File: src/rtl/serial_alu24_if.sv
// serial_alu24_if: start/busy/done handshake and operand/result bus for serial_alu24.
interface serial_alu24_if #(parameter int WIDTH = 24);
  logic             start;
  logic [WIDTH-1:0] a;
  logic [WIDTH-1:0] b;
  logic [2:0]       alu_op;
  logic             busy;
  logic             done;
  logic [WIDTH-1:0] result;
  logic             zero;
  logic             carry_out;
  logic             overflow;
  modport master (output start, a, b, alu_op, input busy, done, result, zero, carry_out, overflow);
  modport slave  (input start, a, b, alu_op, output busy, done, result, zero, carry_out, overflow);
endinterface

File: src/rtl/serial_alu24.sv
// serial_alu24: bit-serial 24-bit ALU, one bit per clock LSB first, start/busy/done handshake.
// Define SERIAL_ALU_FLAGS_EN to enable zero/carry_out/overflow; otherwise they are tied to 0.
module serial_alu24 #(parameter int WIDTH = 24) (
  input  logic          clk,
  input  logic          reset,
  serial_alu24_if.slave bus
);
  localparam int CW = $clog2(WIDTH);
  localparam logic [2:0] OP_AND = 3'b000, OP_OR = 3'b001, OP_ADD = 3'b010,
                         OP_SLT = 3'b011, OP_XOR = 3'b101, OP_SUB = 3'b110;
  typedef enum logic [1:0] {IDLE, RUN, DONE} state_t;
  state_t           r_state, w_next;
  logic [WIDTH-1:0] r_a, r_b, r_acc, r_result;
  logic [2:0]       r_op;
  logic [CW-1:0]    r_cnt;
  logic             r_c;
  logic             w_last, w_inv, w_bb, w_sum, w_cn, w_bit, w_ovf;
  logic [WIDTH-1:0] w_acc, w_res;
  always_ff @(posedge clk or posedge reset)
    if (reset) r_state <= IDLE;
    else       r_state <= w_next;
  always_comb begin
    w_next = r_state;
    w_next = (r_state == IDLE) ? (bus.start ? RUN : IDLE) :
             (r_state == RUN)  ? (w_last ? DONE : RUN) : IDLE;
  end
  // SUB and SLT add the inverted B with an initial carry of 1
  assign w_last = r_cnt == CW'(WIDTH - 1);
  assign w_inv  = (r_op == OP_SUB) || (r_op == OP_SLT);
  assign w_bb   = r_b[0] ^ w_inv;
  assign w_sum  = r_a[0] ^ w_bb ^ r_c;
  assign w_cn   = (r_a[0] & w_bb) | (r_a[0] & r_c) | (w_bb & r_c);
  assign w_ovf  = r_c ^ w_cn;
  assign w_bit  = (r_op == OP_AND) ? (r_a[0] & r_b[0]) :
                  (r_op == OP_OR)  ? (r_a[0] | r_b[0]) :
                  (r_op == OP_XOR) ? (r_a[0] ^ r_b[0]) :
                  (r_op == OP_ADD || r_op == OP_SUB) ? w_sum : 1'b0;
  assign w_acc  = {w_bit, r_acc[WIDTH-1:1]};
  assign w_res  = (r_op == OP_SLT) ? {{(WIDTH-1){1'b0}}, w_sum ^ w_ovf} : w_acc;
  always_ff @(posedge clk or posedge reset)
    if (reset) begin
      r_a      <= '0;
      r_b      <= '0;
      r_acc    <= '0;
      r_result <= '0;
      r_op     <= '0;
      r_cnt    <= '0;
      r_c      <= 1'b0;
    end else if (r_state == IDLE && bus.start) begin
      r_a   <= bus.a;
      r_b   <= bus.b;
      r_op  <= bus.alu_op;
      r_cnt <= '0;
      r_acc <= '0;
      r_c   <= (bus.alu_op == OP_SUB) || (bus.alu_op == OP_SLT);
    end else if (r_state == RUN) begin
      r_a   <= r_a >> 1;
      r_b   <= r_b >> 1;
      r_c   <= w_cn;
      r_acc <= w_acc;
      r_cnt <= w_last ? r_cnt : r_cnt + CW'(1);
      if (w_last) r_result <= w_res;
    end
`ifdef SERIAL_ALU_FLAGS_EN
  logic w_arith, r_zero, r_cout, r_ovf;
  assign w_arith = (r_op == OP_ADD) || (r_op == OP_SUB);
  always_ff @(posedge clk or posedge reset)
    if (reset) begin
      r_zero <= 1'b0;
      r_cout <= 1'b0;
      r_ovf  <= 1'b0;
    end else if (r_state == RUN && w_last) begin
      r_zero <= w_res == '0;
      r_cout <= w_arith & w_cn;
      r_ovf  <= w_arith & w_ovf;
    end
  assign bus.zero      = r_zero;
  assign bus.carry_out = r_cout;
  assign bus.overflow  = r_ovf;
`else
  assign bus.zero      = 1'b0;
  assign bus.carry_out = 1'b0;
  assign bus.overflow  = 1'b0;
`endif
  assign bus.busy   = r_state != IDLE;
  assign bus.done   = r_state == DONE;
  assign bus.result = r_result;
endmodule
File: src/flat_wrapper.sv
// flat-port wrapper written by rule: the top's interface ports become plain ports
module serial_alu24_flat 
#(parameter int WIDTH = 24)
  (clk, reset, bus_start, bus_a, bus_b, bus_alu_op, bus_busy, bus_done, bus_result, bus_zero, bus_carry_out, bus_overflow);
  serial_alu24_if #(.WIDTH(WIDTH)) bus_i ();
  input  logic clk;
  input  logic reset;
  input wire logic [$bits(bus_i.start)-1:0] bus_start;
  input wire logic [$bits(bus_i.a)-1:0] bus_a;
  input wire logic [$bits(bus_i.b)-1:0] bus_b;
  input wire logic [$bits(bus_i.alu_op)-1:0] bus_alu_op;
  output wire logic [$bits(bus_i.busy)-1:0] bus_busy;
  output wire logic [$bits(bus_i.done)-1:0] bus_done;
  output wire logic [$bits(bus_i.result)-1:0] bus_result;
  output wire logic [$bits(bus_i.zero)-1:0] bus_zero;
  output wire logic [$bits(bus_i.carry_out)-1:0] bus_carry_out;
  output wire logic [$bits(bus_i.overflow)-1:0] bus_overflow;
  assign bus_i.start = bus_start;
  assign bus_i.a = bus_a;
  assign bus_i.b = bus_b;
  assign bus_i.alu_op = bus_alu_op;
  assign bus_busy = bus_i.busy;
  assign bus_done = bus_i.done;
  assign bus_result = bus_i.result;
  assign bus_zero = bus_i.zero;
  assign bus_carry_out = bus_i.carry_out;
  assign bus_overflow = bus_i.overflow;
  serial_alu24 #(.WIDTH(WIDTH)) u_core (.clk(clk), .reset(reset), .bus(bus_i));
endmodule
File: config.mk
export PLATFORM = asap7
export DESIGN_NAME = serial_alu24_flat
export DESIGN_NICKNAME = d
export VERILOG_FILES = /design/src/rtl/serial_alu24_if.sv /design/src/rtl/serial_alu24.sv /design/src/flat_wrapper.sv
export SDC_FILE = /design/constraint.sdc
export NUM_CORES = 1
export LEC_CHECK = 0
export BUFFER_PORTS_ARGS = -buffer_cell BUFx4_ASAP7_75t_R
export CAP_MARGIN = 20
export CORE_ASPECT_RATIO = 1.2
export CORE_MARGIN = 1
export CORE_UTILIZATION = 55
export CORNER = TC
export DETAILED_ROUTE_END_ITERATION = 8
export PLACE_DENSITY = 0.77
export SLEW_MARGIN = 20
export SYNTH_ARGS = -nofsm -noshare
export SYNTH_HDL_FRONTEND = slang
export SYNTH_SLANG_ARGS = --single-unit
File: constraint.sdc
# times in ps, capacitances in fF
create_clock -name clk -period 400 [get_ports clk]
set_clock_uncertainty 20 [all_clocks]
set_input_delay 0 -clock clk [delete_from_list [all_inputs] [get_ports clk]]
set_output_delay 0 -clock clk [all_outputs]
set_load 2 [all_outputs]
File: asap7_excerpts/config.mk
# Some lines of asap7/config.mk
# A value set with ?= is a default, which the design's own settings replace.
export DONT_USE_CELLS          = *x1p*_ASAP7* *xp*_ASAP7*
export DONT_USE_CELLS          += SDF* ICG*
export IO_PLACER_H             ?= M4
export IO_PLACER_V             ?= M5
export MIN_ROUTING_LAYER       ?= M2
export MIN_CLK_ROUTING_LAYER   ?= M4
export MAX_ROUTING_LAYER       ?= M7
File: asap7_excerpts/tech.lef
# Some lines of asap7/lef/asap7_tech_1x_201209.lef
LAYER M1
  TYPE ROUTING ;
  DIRECTION VERTICAL ;
  PITCH 0.036 ;
  WIDTH 0.018 ;
END M1
LAYER M2
  TYPE ROUTING ;
  DIRECTION HORIZONTAL ;
  WIDTH 0.018 ;
  PITCH 0.045 0.036 ;
END M2
LAYER M3
  TYPE ROUTING ;
  DIRECTION VERTICAL ;
  PITCH 0.036 ;
  WIDTH 0.018 ;
END M3
LAYER M4
  TYPE ROUTING ;
  DIRECTION HORIZONTAL ;
  PITCH 0.048 ;
  WIDTH 0.024 ;
END M4
LAYER M5
  TYPE ROUTING ;
  DIRECTION VERTICAL ;
  PITCH 0.048 ;
  WIDTH 0.024 ;
END M5
LAYER M6
  TYPE ROUTING ;
  DIRECTION HORIZONTAL ;
  PITCH 0.064 ;
  WIDTH 0.032 ;
END M6
LAYER M7
  TYPE ROUTING ;
  DIRECTION VERTICAL ;
  PITCH 0.064 ;
  WIDTH 0.032 ;
  TYPE ROUTING ;
  DIRECTION VERTICAL ;
END M7
# Some lines of asap7/lef/asap7sc7p5t_28_R_1x_220121a.lef
SITE asap7sc7p5t
  CLASS CORE ;
  SIZE 0.054 BY 0.270 ;
END asap7sc7p5t
File: asap7_excerpts/setRC.tcl
# Some lines of asap7/setRC.tcl
# kohm/um and fF/um, for estimates until the routed wires are extracted.
set_layer_rc -layer M2 -resistance 4.62311E-02 -capacitance 1.84542E-01
set_layer_rc -layer M3 -resistance 3.63251E-02 -capacitance 1.53955E-01
set_layer_rc -layer M4 -resistance 2.03083E-02 -capacitance 1.89434E-01
set_layer_rc -layer M5 -resistance 1.93005E-02 -capacitance 1.71593E-01
set_layer_rc -layer M6 -resistance 1.18619E-02 -capacitance 1.76146E-01
set_layer_rc -layer M7 -resistance 1.25311E-02 -capacitance 1.47030E-01
set_wire_rc -signal -resistance 3.23151E-02 -capacitance 1.73323E-01
set_wire_rc -clock -resistance 5.13971E-02 -capacitance 1.44549E-01
File: asap7_excerpts/cells.lib
/* Excerpt of the cell library that the flow read, with its values unchanged. Cells: for some kinds
   of gate, the type with the most instances after synthesis of run 1. It also covers part of the
   worst setup path after layout of run 1. Some of that path's arcs have their delay table, with
   only the index points near the path's slews and loads. Where several tables fit an arc's edges,
   the slowest sets its delay; tables that set no delay on this path are left out. The other tables
   are samples, cut to their first index points. Units and nominal conditions, the same in each
   file, are given once. Other cells, attributes and tables are omitted. */
/* asap7/lib/NLDM/asap7sc7p5t_AO_RVT_TT_nldm_211120.lib.gz */
library (asap7sc7p5t_AO_RVT_TT_nldm_211120) {
  delay_model : table_lookup;
  capacitive_load_unit (1,ff);
  leakage_power_unit : "1pW";
  time_unit : "1ps";
  voltage_unit : "1V";
  input_threshold_pct_fall : 50;
  input_threshold_pct_rise : 50;
  nom_temperature : 25;
  nom_voltage : 0.7;
  output_threshold_pct_fall : 50;
  output_threshold_pct_rise : 50;
  slew_lower_threshold_pct_fall : 10;
  slew_lower_threshold_pct_rise : 10;
  slew_upper_threshold_pct_fall : 90;
  slew_upper_threshold_pct_rise : 90;
  operating_conditions (PVT_0P7V_25C) {
    process : 1;
    temperature : 25;
    voltage : 0.7;
  }
  lu_table_template (delay_template_7x7_x1) {
    variable_1 : input_net_transition;
    variable_2 : total_output_net_capacitance;
  }
  cell (AO21x1_ASAP7_75t_R) {
    area : 0.08748;
    leakage_power () {
      value : 121.333;
    }
    pin (Y) {
      direction : output;
      function : "(A1 * A2) + (B)";
      timing () {
        related_pin : "B";
        timing_sense : positive_unate;
        timing_type : combinational;
        when : "(!A1 * A2)";
        cell_rise (delay_template_7x7_x1) {
          index_1 ("5, 10");
          index_2 ("0.72, 1.44");
          values ( \
            "13.7514, 16.8361", \
            "15.5146, 18.6053" \
          );
        }
      }
    }
    pin (A1) {
      direction : input;
      capacitance : 0.556025;
    }
    pin (A2) {
      direction : input;
      capacitance : 0.57002;
    }
    pin (B) {
      direction : input;
      capacitance : 0.570737;
    }
  }
  cell (AO32x1_ASAP7_75t_R) {
    area : 0.11664;
    pin (Y) {
      direction : output;
      function : "(A1 * A2 * A3) + (B1 * B2)";
      timing () {
        related_pin : "B2";
        timing_sense : positive_unate;
        timing_type : combinational;
        when : "(A1 * A2 * !A3 * B1)";
        cell_rise (delay_template_7x7_x1) {
          index_1 ("80, 160");
          index_2 ("0.72, 1.44");
          values ( \
            "36.021, 40.1772", \
            "44.5226, 48.9554" \
          );
        }
      }
    }
    pin (A1) {
      direction : input;
      capacitance : 0.502399;
    }
    pin (A2) {
      direction : input;
      capacitance : 0.416872;
    }
    pin (A3) {
      direction : input;
      capacitance : 0.465327;
    }
    pin (B1) {
      direction : input;
      capacitance : 0.443051;
    }
    pin (B2) {
      direction : input;
      capacitance : 0.401133;
    }
  }
}
/* asap7/lib/NLDM/asap7sc7p5t_INVBUF_RVT_TT_nldm_220122.lib.gz */
library (asap7sc7p5t_INVBUF_RVT_TT_nldm_211120) {
  lu_table_template (delay_template_7x7_x1) {
    variable_1 : input_net_transition;
    variable_2 : total_output_net_capacitance;
  }
  cell (BUFx2_ASAP7_75t_R) {
    area : 0.0729;
    pin (Y) {
      direction : output;
      function : "A";
      timing () {
        related_pin : "A";
        timing_sense : positive_unate;
        timing_type : combinational;
        cell_rise (delay_template_7x7_x1) {
          index_1 ("20, 40");
          index_2 ("1.44, 2.88, 5.76");
          values ( \
            "22.2077, 25.515, 31.5351", \
            "27.6291, 31.04, 37.1229" \
          );
        }
      }
    }
    pin (A) {
      direction : input;
      capacitance : 0.534279;
    }
  }
  cell (BUFx6f_ASAP7_75t_R) {
    area : 0.1458;
    pin (Y) {
      direction : output;
      function : "A";
      timing () {
        related_pin : "A";
        timing_sense : positive_unate;
        timing_type : combinational;
        cell_rise (delay_template_7x7_x1) {
          index_1 ("10, 20, 40");
          index_2 ("23.04, 46.08, 92.16, 184.32");
          values ( \
            "31.0416, 46.5694, 77.4367, 139.047", \
            "34.3126, 49.7557, 80.5637, 142.182", \
            "39.4574, 54.9336, 85.8037, 147.427" \
          );
        }
      }
    }
    pin (A) {
      direction : input;
      capacitance : 1.20287;
    }
  }
  cell (INVx1_ASAP7_75t_R) {
    area : 0.04374;
    leakage_power () {
      value : 51.1588;
    }
    pin (Y) {
      direction : output;
      function : "!A";
    }
    pin (A) {
      direction : input;
      capacitance : 0.619928;
    }
  }
}
/* asap7/lib/NLDM/asap7sc7p5t_OA_RVT_TT_nldm_211120.lib.gz */
library (asap7sc7p5t_OA_RVT_TT_nldm_211120) {
  power_lut_template (power_template_7x7_x1) {
    variable_1 : input_transition_time;
    variable_2 : total_output_net_capacitance;
  }
  cell (OAI21x1_ASAP7_75t_R) {
    area : 0.11664;
    leakage_power () {
      value : 140.085;
    }
    pin (Y) {
      direction : output;
      function : "(!A1 * !A2) + (!B)";
      internal_power () {
        related_pin : "B";
        when : "(!A1 * A2)";
        rise_power (power_template_7x7_x1) {
          index_1 ("5, 10");
          index_2 ("0.72, 1.44, 2.88");
          values ( \
            "0.340016, 0.343668, 0.349536", \
            "0.330112, 0.336726, 0.33913" \
          );
        }
      }
    }
    pin (A1) {
      direction : input;
      capacitance : 1.1124;
    }
    pin (A2) {
      direction : input;
      capacitance : 0.952497;
    }
    pin (B) {
      direction : input;
      capacitance : 1.25069;
    }
  }
}
/* asap7/lib/NLDM/asap7sc7p5t_SEQ_RVT_TT_nldm_220123.lib */
library (asap7sc7p5t_SEQ_RVT_TT_nldm_220123) {
  lu_table_template (delay_template_7x7) {
    variable_1 : input_net_transition;
    variable_2 : total_output_net_capacitance;
  }
  power_lut_template (passive_power_template_7x1) {
    variable_1 : input_transition_time;
  }
  cell (DFFASRHQNx1_ASAP7_75t_R) {
    area : 0.37908;
    leakage_power () {
      value : 288.555;
    }
    pin (QN) {
      direction : output;
      function : "IQN";
      timing () {
        related_pin : "CLK";
        timing_sense : non_unate;
        timing_type : rising_edge;
        cell_rise (delay_template_7x7) {
          index_1 ("20, 40");
          index_2 ("1.44, 2.88");
          values ( \
            "61.5683, 70.0939", \
            "67.1315, 75.668" \
          );
        }
      }
    }
    pin (CLK) {
      direction : input;
      capacitance : 0.462899;
      internal_power () {
        when : "(!D * !RESETN * !SETN * !QN)";
        rise_power (passive_power_template_7x1) {
          index_1 ("5, 10, 20");
          values ( \
            "0.267014, 0.264108, 0.259228" \
          );
        }
      }
    }
    pin (D) {
      direction : input;
      capacitance : 0.561679;
    }
    pin (RESETN) {
      direction : input;
      capacitance : 0.73979;
    }
    pin (SETN) {
      direction : input;
      capacitance : 1.07945;
    }
    ff (IQN,IQNN) {
      clear : "!SETN";
      clocked_on : "CLK";
      next_state : "!D";
      preset : "!RESETN";
    }
  }
}
/* asap7/lib/NLDM/asap7sc7p5t_SIMPLE_RVT_TT_nldm_211120.lib.gz */
library (asap7sc7p5t_SIMPLE_RVT_TT_nldm_211120) {
  lu_table_template (delay_template_7x7_x1) {
    variable_1 : input_net_transition;
    variable_2 : total_output_net_capacitance;
  }
  cell (AND3x1_ASAP7_75t_R) {
    area : 0.08748;
    pin (Y) {
      direction : output;
      function : "(A * B * C)";
      timing () {
        related_pin : "A";
        timing_sense : positive_unate;
        timing_type : combinational;
        cell_rise (delay_template_7x7_x1) {
          index_1 ("40, 80, 160");
          index_2 ("0.72, 1.44");
          values ( \
            "30.938, 34.7693", \
            "37.527, 41.366", \
            "46.8281, 50.8046" \
          );
        }
      }
    }
    pin (A) {
      direction : input;
      capacitance : 0.589755;
    }
    pin (B) {
      direction : input;
      capacitance : 0.553015;
    }
    pin (C) {
      direction : input;
      capacitance : 0.55229;
    }
  }
  cell (OR3x1_ASAP7_75t_R) {
    area : 0.08748;
    leakage_power () {
      value : 98.7865;
    }
    pin (Y) {
      direction : output;
      function : "(A) + (B) + (C)";
    }
    pin (A) {
      direction : input;
      capacitance : 0.591509;
    }
    pin (B) {
      direction : input;
      capacitance : 0.553062;
    }
    pin (C) {
      direction : input;
      capacitance : 0.553348;
    }
  }
}
* Cells and area after synthesis of run 1, for the excerpt's cell types
Instances and area:
- DFFASRHQNx1 | number 106, area of all instances 40.182 µm²
- INVx1 | number 85, area of all instances 3.718 µm²
- AO21x1 | number 56, area of all instances 4.899 µm²
- OR3x1 | number 51, area of all instances 4.461 µm²
- AO32x1 | number 47, area of all instances 5.482 µm²
- OAI21x1 | number 45, area of all instances 5.249 µm²
- BUFx2 | number 33, area of all instances 2.406 µm²
- AND3x1 | number 6, area of all instances 0.525 µm²
- BUFx6f | number 3, area of all instances 0.437 µm²
- types not in the excerpt (19) | number 43, area of all instances 4.797 µm²
- total | number 475, area of all instances 72.156 µm²

* Slew, load and delay along the final worst setup path of run 1
With extracted wires. A load is pins plus wire; the timer also models wire resistance, so a delay can differ from the table's value at that load.
Launch: kind register -> register, launch clock arrival 64.6 ps
Arcs:
- DFFASRHQNx1 | pins CLK to QN, edges rise to rise, input wire delay 0.0 ps, input slew 28.1 ps, load 2.19 fF, cell delay 68.1 ps
- BUFx6f | pins A to Y, edges rise to rise, input wire delay 0.3 ps, input slew 33.6 ps, load 35.47 fF, cell delay 40.8 ps
- AND3x1 | pins A to Y, edges rise to rise, input wire delay 7.7 ps, input slew 66.9 ps, load 1.25 fF, cell delay 38.2 ps
- BUFx6f | pins A to Y, edges rise to rise, input wire delay 0.1 ps, input slew 18.4 ps, load 48.07 fF, cell delay 41.4 ps
- AO32x1 | pins B2 to Y, edges rise to rise, input wire delay 23.8 ps, input slew 109.0 ps, load 1.35 fF, cell delay 42.8 ps
- BUFx2 | pins A to Y, edges rise to rise, input wire delay 0.2 ps, input slew 21.2 ps, load 1.23 fF, cell delay 22.0 ps
- AO21x1 | pins B to Y, edges rise to rise, input wire delay 0.2 ps, input slew 10.0 ps, load 0.72 fF, cell delay 15.5 ps
At the end point: arrival time 365.6 ps, data required time 430.9 ps, path slack 65.2 ps

==> results of run 1 <==
==> sequential cells by signal, summed over array words and instances, names as in the netlist <==
register,flops
u_core.r_a,24
u_core.bus.result,24
u_core.r_cnt,5
u_core.r_b,24
u_core.r_acc,23
u_core.r_op,3
u_core.r_state,2
u_core.r_c,1
==> worst min-delay path, stage by stage <==
cell and delay (ps):
BUFx2 15, BUFx2 17, BUFx4 24, BUFx2 20, INVx3 9, BUFx6f 33
==> stage by stage <==
step / utilization (%) / worst slack, ps
2_1_floorplan: - / 93.33
3_3_place_gp: 65.89 / 85.82
3_5_place_dp: 65.89 / 81.26
4_1_cts: 75.86 / 77.72
5_1_grt: 77.10 / 60.99
6_report: 77.10 / 65.24
==> cells in the mapped netlist, drive strengths merged <==
cell       number  area [um^2]
AO22            1       0.1312
XOR2            4       0.6415
TIELO           1      0.04374
AND2            6       0.5249
AND3            6       0.5249
XNOR2           1       0.1604
NOR2            4       0.3499
AO32           47        5.482
OA21            8       0.8165
AO21           56        4.899
OR5             1       0.1166
OA211           2       0.2333
DFFASRHQN     106        40.18
FA              2       0.4082
NAND2           5       0.4374
AND5            1       0.1166
OR2             1      0.08748
OR4             2       0.2187
OAI21          45        5.249
INV            86        3.776
TIEHI           1      0.04374
OR3            51        4.461
BUF            38        3.251
==> final cells by class <==
type                    count  area (um^2)  share of cell area [%]
repair buffers            254        21.61                   21.65
tie cells                 109        4.768                   4.777
clock inverters             3       0.2187                  0.2191
inverters                  86        3.805                   3.813
multi-input cells         243        24.86                   24.91
flip-flops and latches    106        40.18                   40.26
clock buffers              13        1.677                   1.680
well taps                  92        2.683                   2.688
==> worst max path at each step <==
stage	endpoint	depth (start not counted)
floorplan	u_core.r_acc[23]	7
global placement	u_core.bus.result[3]	5
detailed placement	u_core.bus.result[4]	5
CTS	u_core.r_acc[23]	7
global route	u_core.r_b[20]	6
finish	u_core.r_a[16]	6
==> cell usage in the layout (no fill, tap or decap), types with 4 or more instances in the layout <==
cell / instances
BUFx6f: 4
AND3x1: 6
AO21x1: 56
NAND2x1: 5
BUFx2: 165
OAI21x1: 45
BUFx4: 88
AO32x1: 47
OA21x2: 8
AND2x2: 6
OR3x1: 51
DFFASRHQNx1: 106
INVx1: 84
INVx3: 4
BUFx3: 4
XOR2x2: 4
TIEHIx1: 106
NOR2x1: 4
==> logic make-up (layout without fill, tap and decap cells) <==
group | after synthesis | count (layout) | synth area share (%)
AOI/OAI and AO/OA | 159 | 159 | 23.30
xor gates and xnor gates | 5 | 5 | 1.111
adders and majority gates | 2 | 2 | 0.5658
buffers and inverters | 124 | 356 | 9.739
DFF | 106 | 106 | 55.69
other | 2 | 109 | 0.1212
and+or+nand+nor | 77 | 77 | 9.477
==> power by group through the flow <==
stage                     logic (uW)  clock network [uW]  registers [uW]
final                            633                 183             536
after global routing             659                 192             544
after detailed placement         518                   0             544
after global placement           510                   0             541
after floorplan                  435                   0             531
after CTS                        606                 183             535
==> layer usage <==
layer | routed length (um) | part of all wire, %
M7 | 0 | 0
M6 | 0 | 0
M5 | 71 | 4.3
M4 | 190 | 12
M3 | 899 | 55
M2 | 471 | 29
==> flow_summary.yaml, run 1 <==
status:
  status: "finished, final reports clean"
clock_tree:
  cts_sinks: 106
  clock-root-buffer: "BUFx4"
  holdBufCountCts: 151
  cts_buffers: 9
  clk_path_buf_depth: 2
  cts_setup_buffers: 0
  cts_tree: "done"
  clk_latency_ps: 67
  path_clk_slew_ps: 29
  cts_resized: 0
  htree_levels: 3
worst_setup_path:
  timing.rr.end: "u_core.r_a[16]"
  r2r_cells: 6
  crit_start: "u_core.r_state[1]"
  crit_fanout: 76
  crit_top_cell: "BUFx6f"
  crit_path_top_delay_cell: "DFFASRHQNx1"
  required_ps: 431
  regToRegSetupSlack_ps: 65
  crit_chain: "BUFx6f > AND3x1 > BUFx6f > AO32x1 > BUFx2 > AO21x1"
  critical_path_buf_inv_count: 3
  r2r-start: "u_core.r_state[1]"
  worstSetupPathType: "reg2reg"
  startpoint_type: "register"
  slowest_delay_ps: 68
  critPathTopFamily: "buffers and inverters"
  crit_path_end_kind: "register"
  cp.arrival_ps: 366
global_routing:
  grt_start_max_net_pins: 77
  grt_use_m4_pct: 2.990
  use_m2_pct: 22.96
  gr-total-overflow: 0
  grt_pass1_wl_mm: 2.600
  grtUsagem3_pct: 24.17
  grt_usage_pct: 11.03
  grt.busiest_layer: "M3"
  grt_pass1_vias: 5639
pwr:
  p_int_uw: 868.9
  clockPowerShare_pct: 13.5
  p_total_uw: 1352
  vdd_ir_drop_max_mv: 6.016
  swShare_pct: 35.74
  pwr-share-seq_pct: 39.7
  p_switching_uw: 483.3
  p_leak_uw: 0.07236
  combPwrFrac_pct: 46.8
  power_density_mw_per_mm2: 13550
sta:
  finalHoldWorstSlack_ps: 0.2543
  finalCriticalPeriod_ps: 334.8
  maxSlewHeadroom_pct: 51.83
  fin_setup_tns_ps: 0
  min_period_over_period_pct: 83.69
  hold_viol_final: 0
  worst_slew_pin_slew_ps: 154.1
  maxSlewViolCount: 0
  finalSetupViolCount: 0
  fmax_ghz: 2.987
  rsz0062_at_grt: "false"
synth:
  yosys_warnings: 1
  ys_seq_area_share_pct: 55.69
  synth_cell_types: 28
  avgSynthCellArea_um2: 0.1519
  synthCells: 475
  ys_seq_elements: 106
  netlist_area_um2: 72.16
placed_design:
  finalWeightedCongestion: 0.5076
  placed_cell_area_um2: 85.29
  dp_cells: 723
  dp_hpwl_um: 884.3
  port_buffers: 79
die:
  start_util_pct: 55.74
  rows: 46
  dieArea_um2: 181.2
  pin_count: 83
  core_um2: 129.4
  die_x_um: 12.46
  die_y_um: 14.55
route:
  avgViaCountPerCell: 6.529
  drc: 0
  wire_per_inst_um: 1.802
  drt_iter0_markers: 225
  dr.pass1.iters: 4
  routed_wl_mm: 1.633
  postRouteAntennaNets: 0
  vias: 5915
final_layout:
  nNetsFinal: 865
  fin_area_um2: 99.80
  final_cells: 906
  n_fill_cell: 542
  diodes: 0
  layout-drive-gt1-share_pct: 36.24
  synthToLayoutAreaGrowth_pct: 38.31
flow_run:
  drv_cap: 0
hold_path:
  hold_path_class: "in2async"
Note: power is estimated with default switching activity, not from simulation.
==> run 2: changes to the inputs <==
Settings changed: ABC_AREA set to 1, PLACE_DENSITY 0.77 to 0.76.
Clock period 400 ps to 330 ps, I/O delays scaled along.
==> run 2 against run 1 <==
  * Synthesized cell count is 3.2% higher
  * Largest power group unchanged
  * Sequential share of layout area fell by 2.1 points
  * Clock power grew 16%
  * Total power up 25%
  * Cell count up 7.3%
  * Area after synthesis rose by 3.2%
==> flow_summary.yaml, run 2 <==
sta:
  finalCriticalPeriod_ps: 325.9
  hold_viol_final: 0
  finalSetupViolCount: 0
  maxSlewViolCount: 0
  min_period_over_period_pct: 98.75
  fmax_ghz: 3.069
  fin_setup_tns_ps: 0
  post-route-worst-setup-slack_ps: 4.130
  maxSlewHeadroom_pct: 48.46
  worst_slew_pin_slew_ps: 164.9
worst_setup_path:
  required_ps: 373
  crit_path_end_kind: "register"
  crit_start: "u_core.r_state[1]"
  regToRegSetupSlack_ps: 4
  r2r_cells: 5
  cp-endpoint: "u_core.r_a[13]"
  crit_fanout: 35
  timing.rr.end: "u_core.r_a[13]"
  startpoint_type: "register"
  worstSetupPathType: "reg2reg"
  r2r-start: "u_core.r_state[1]"
  cp.arrival_ps: 369
placed_design:
  port_buffers: 79
  finalWeightedCongestion: 0.5619
  dp_hpwl_um: 897
  placed_cell_area_um2: 88.27
  dp_slack_ps: 13.45
  dp_cells: 747
clock_tree:
  htree_levels: 3
  clk_path_buf_depth: 2
  cts_sinks: 106
  path_clk_slew_ps: 30
  clk_latency_ps: 66
  clock-root-buffer: "BUFx4"
  cts_tree: "done"
  cts_setup_buffers: 0
  cts_buffers: 9
synth:
  synthFlopType: "DFFASRHQNx1"
  synth_cell_types: 34
  yosys_warnings: 1
  ys_seq_elements: 106
  netlist_area_um2: 74.49
  avgSynthCellArea_um2: 0.1520
  synth_common_cells: "DFFASRHQNx1 (106), INVx1 (106), NOR2x1 (78), AO221x1 (46)"
  synth.area.top_cells: "DFFASRHQNx1 (54%), NOR2x1 (9.2%), AO221x1 (9.0%)"
  synth_top_cell_area_share_pct: 53.94
  synthCells: 490
  yosysTopAreaCell: "DFFASRHQNx1"
  async_reset_ff_share_pct: 100.0
  ys_seq_area_share_pct: 53.94
die:
  die_y_um: 14.75
  pin_count: 83
  start_util_pct: 56.67
  die_x_um: 12.62
  core_um2: 131.5
  dieArea_um2: 186.2
  rows: 46
hold_path:
  hold_path_class: "in2reg"
global_routing:
  grtUsagem3_pct: 21.10
  grt_pass1_wl_mm: 2.413
  grt_start_max_net_pins: 48
  grt_usage_pct: 9.743
  grt_use_m4_pct: 2.681
  gr-total-overflow: 0
  grt_pass1_vias: 5364
  grt.busiest_layer: "M3"
  use_m2_pct: 20.44
pwr:
  power_density_mw_per_mm2: 16030
  p_leak_uw: 0.07344
  vdd_ir_drop_max_mv: 6.757
final_layout:
  final_cells: 972
  fin_area_um2: 105.3
  n_fill_cell: 550
  synthToLayoutAreaGrowth_pct: 41.38
  final_common_cell: "BUFx2"
  seqCellArea_um2: 40.18
  final_cell_mix: "BUFx2 (212), DFFASRHQNx1 (106), TIEHIx1 (106), INVx1 (104), BUFx4 (89)"
  layout-drive-gt1-share_pct: 37.95
  multi_input_area_um2: 26.56
  nNetsFinal: 932
  diodes: 0
route:
  avgViaCountPerCell: 6.156
  wire_per_inst_um: 1.815
  drc: 0
  routed_wl_mm: 1.764
  dr.pass1.iters: 4
  vias: 5984
  postRouteAntennaNets: 0
  drt_iter0_markers: 239
flow_run:
  drv_cap: 0
status:
  status: "finished, final reports clean"
[run 2: cell types whose count changed after synthesis, moves of 7 or more]
| cell | change |
|---|---|
| AO21x1 | -27 |
| AO221x1 | +46 |
| AO32x1 | -47 |
| BUFx2 | -9 |
| INVx1 | +21 |
| NAND2x1 | +24 |
| NOR2x1 | +74 |
| OA21x2 | -7 |
| OAI21x1 | -38 |
| OAI22x1 | +22 |
| OR3x1 | -50 |
[run 2: logic make-up (layout without fill, tap and decap cells)]
| group | Yosys count | count (layout) | synth area share, % |
|---|---|---|---|
| and+or+nand+nor | 120 | 120 | 14.70 |
| buffers and inverters | 142 | 425 | 10.28 |
| xor gates and xnor gates | 3 | 3 | 0.6459 |
| DFF | 106 | 106 | 53.94 |
| AOI/OAI and AO/OA | 114 | 114 | 19.59 |
| adders and majority gates | 3 | 3 | 0.7242 |
| other | 2 | 109 | 0.1174 |
[run 2: worst max-delay path: stages (launching register included)]
cell and delay (ps):
DFFASRHQNx1 90, NAND2x2 36, BUFx4 65, NOR2x1 29, AO221x1 37, BUFx2 21
[run 2: worst min-delay path by stage]
| stage | from | endpoint | slack (ps) | depth (start not counted) |
|---|---|---|---|---|
| global placement | bus_b[23] | u_core.r_b[23] | 11 | 2 |
| global route | bus_start | u_core.r_acc[3] | 3 | 5 |
| detailed placement | bus_a[23] | u_core.r_a[23] | 11 | 2 |
| CTS | bus_alu_op[1] | u_core.r_op[1] | -42 | 3 |
| finish | bus_start | u_core.r_acc[3] | 3 | 5 |
| floorplan | bus_a[23] | u_core.r_a[23] | -13 | 1 |
[run 2: metal layers]
metal	routed length [um]	vias up	share of wire [%]
M1	-	2226	-
M2	530	3241	30
M3	991	438	56
M4	165	79	9.4
M5	76	0	4.3
M6	0	0	0
M7	0	-	0
[run 2: layout make-up]
class                      instances  share of cell area, %
sequential                       106                  38.16
multi-input combinational        240                  25.23
timing repair buffer             300                  23.23
inverter                         110                  4.680
tie                              109                  4.527
tap                               92                  2.547
clock buffer                      14                  1.564
clock inverter                     1                0.06922
[run 2: power breakdown]
part	switching (uW)	leakage [uW]	total (uW)	internal, uW
clock	120	0.00214	212	92.0
combinational	412	0.0549	814	401
sequential	125	0.0164	662	537
total	657	0.0734	1690	1030
[run 2: timing repair]
action | CTS | global route
setup endpoints to repair | 0 | 2
resized for setup | 0 | 1
hold buffers | 153 | 57
hold endpoints to repair | 114 | 148
[run 2: metrics by stage]
| step | util (%) | power [uW] | hold WS (ps) |
|---|---|---|---|
| detailed placement | 67.15 | 1313 | 11.48 |
| floorplan | - | 1207 | -13.26 |
| global route | 80.11 | 1743 | 2.538 |
| CTS | 76.94 | 1639 | -42.07 |
| global placement | 67.15 | 1299 | 11.27 |
| finish | 80.11 | 1688 | 3.242 |
==> run 3: changes to the inputs <==
Settings changed: CTS_CLUSTER_SIZE set to 12.
Clock period 330 ps to 340 ps, I/O delays scaled along.
==> run 3 against run 2 <==
  * Cell count is the same
  * Maximum frequency grew 1.1%
  * Clock power shrank 3%
  * Critical path depth grew 3
  * Final area is essentially flat
  * Total power shrank 2.8%
  * Flip-flop and latch count is the same
  * Worst setup slack gained 14 ps
  * Utilization is essentially flat
  * Combinational power shrank 2.7%
  * Sequential power shrank 3%
==> flow_summary.yaml, run 3 (synthesized netlist as in run 2, its figures left out) <==
worst_setup_path:
  r2r-start: "u_core.r_op[0]"
  cp-endpoint: "u_core.r_acc[23]"
  crit_start: "u_core.r_op[0]"
  r2r_cells: 8
  crit_fanout: 3
  crit_path_end_kind: "register"
  timing.rr.end: "u_core.r_acc[23]"
  regToRegSetupSlack_ps: 18
  cp.arrival_ps: 349
  startpoint_type: "register"
  required_ps: 367
  worstSetupPathType: "reg2reg"
final_layout:
  n_fill_cell: 528
  seqCellArea_um2: 40.18
  fin_util_pct: 80.15
  nNetsFinal: 931
  diodes: 0
  synthToLayoutAreaGrowth_pct: 41.44
  layout-drive-gt1-share_pct: 37.84
  final_cell_mix: "BUFx2 (213), DFFASRHQNx1 (106), TIEHIx1 (106), INVx1 (105), BUFx4 (88)"
  multi_input_area_um2: 26.56
  final_common_cell: "BUFx2"
status:
  status: "finished, final reports clean"
clock_tree:
  cts_setup_buffers: 0
  clk_path_buf_depth: 2
  cts_sinks: 106
  path_clk_slew_ps: 28
  cts_buffers: 9
  clk_latency_ps: 68
  cts_tree: "done"
  clock-root-buffer: "BUFx4"
  htree_levels: 3
global_routing:
  grt_start_max_net_pins: 72
  grt_pass1_wl_mm: 2.485
  grt_usage_pct: 10.24
  grt_pass1_vias: 5508
  gr-total-overflow: 0
pwr:
  vdd_ir_drop_max_mv: 5.677
  p_total_uw: 1640
  p_leak_uw: 0.07362
  power_density_mw_per_mm2: 15570
sta:
  maxSlewHeadroom_pct: 24.49
  hold_viol_final: 0
  fmax_ghz: 3.104
  min_period_over_period_pct: 94.76
  worst_slew_pin_slew_ps: 241.6
  rsz0062_at_grt: "false"
  fin_setup_tns_ps: 0
  finalHoldWorstSlack_ps: 5.206
  maxSlewViolCount: 0
  finalCriticalPeriod_ps: 322.2
  finalSetupViolCount: 0
route:
  drc: 0
  wire_per_inst_um: 1.838
  postRouteAntennaNets: 0
  avgViaCountPerCell: 6.219
  vias: 6045
  dr.pass1.iters: 4
  drt_iter0_markers: 153
  routed_wl_mm: 1.787
die:
  pin_count: 83
  dieArea_um2: 186.2
  die_y_um: 14.75
  core_um2: 131.5
  rows: 46
  die_x_um: 12.62
  start_util_pct: 56.67
hold_path:
  holdPathStages: 6
  hold_path_class: "in2reg"
placed_design:
  dp_hpwl_um: 887.5
  port_buffers: 79
  finalWeightedCongestion: 0.5581
flow_run:
  drv_cap: 0
## run 3: changes by cell type in the layout (fill, tap and decap cells not counted)
cell / delta
BUFx10: -2
BUFx2: +1
BUFx3: -3
BUFx4: -1
BUFx6f: +4
BUFx8: +1
INVx1: +1
INVx2: -1
## run 3: cell type report
type,count,share of cell area (%)
Inverter,110,4.664
Tie cell,109,4.525
Clock inverter,1,0.06919
Tap cell,92,2.546
Timing Repair Buffer,299,23.24
Multi-Input combinational cell,240,25.21
Clock buffer,15,1.605
Sequential cell,106,38.14
## run 3: how the worst min path moves through the flow
stage / to / start
3_5_place_dp: u_core.r_a[23] / bus_a[23]
6_report: u_core.r_acc[23] / bus_start
3_3_place_gp: u_core.r_a[23] / bus_a[23]
4_1_cts: u_core.r_op[1] / bus_alu_op[1]
2_1_floorplan: u_core.r_a[23] / bus_a[23]
5_1_grt: u_core.r_b[13] / bus_b[13]
## run 3: critical path, stage by stage (launching register included)
cell and delay, ps:
DFFASRHQNx1 71, INVx1 26, AND3x1 33, AO21x1 20, XOR2x2 31, FAx1 43
AND3x1 31, AOI21x1 14, OAI21x1 13
## run 3: what timing repair did
item,4_1_cts,5_1_grt
endpoints found under the hold margin,130,132
hold buffers,153,57
resized for setup,0,0
## run 3: where the power goes
part           switching, uW  total, uW  leakage [uW]  internal [uW]
Combinational            402        792        0.0551            390
Sequential               122        643        0.0164            522
Clock                    115        205       0.00214           89.6
## run 3: metrics by stage
step	instances	instance area, um^2	setup slack (ps)
floorplan	597	79.17	4.669
global placement	746	88.28	28.71
detailed placement	746	88.28	21.06
CTS	915	101.2	20.72
global route	972	105.4	7.027
finish	972	105.4	17.81
## run 3: metal layers
metal	GRT usage, %	up-vias	routed length [um]
M1	-	2225	-
M2	19.99	3269	510
M3	22.80	461	988
M4	2.660	90	180
M5	4.444	0	108
M6	0	0	0
M7	0	-	0
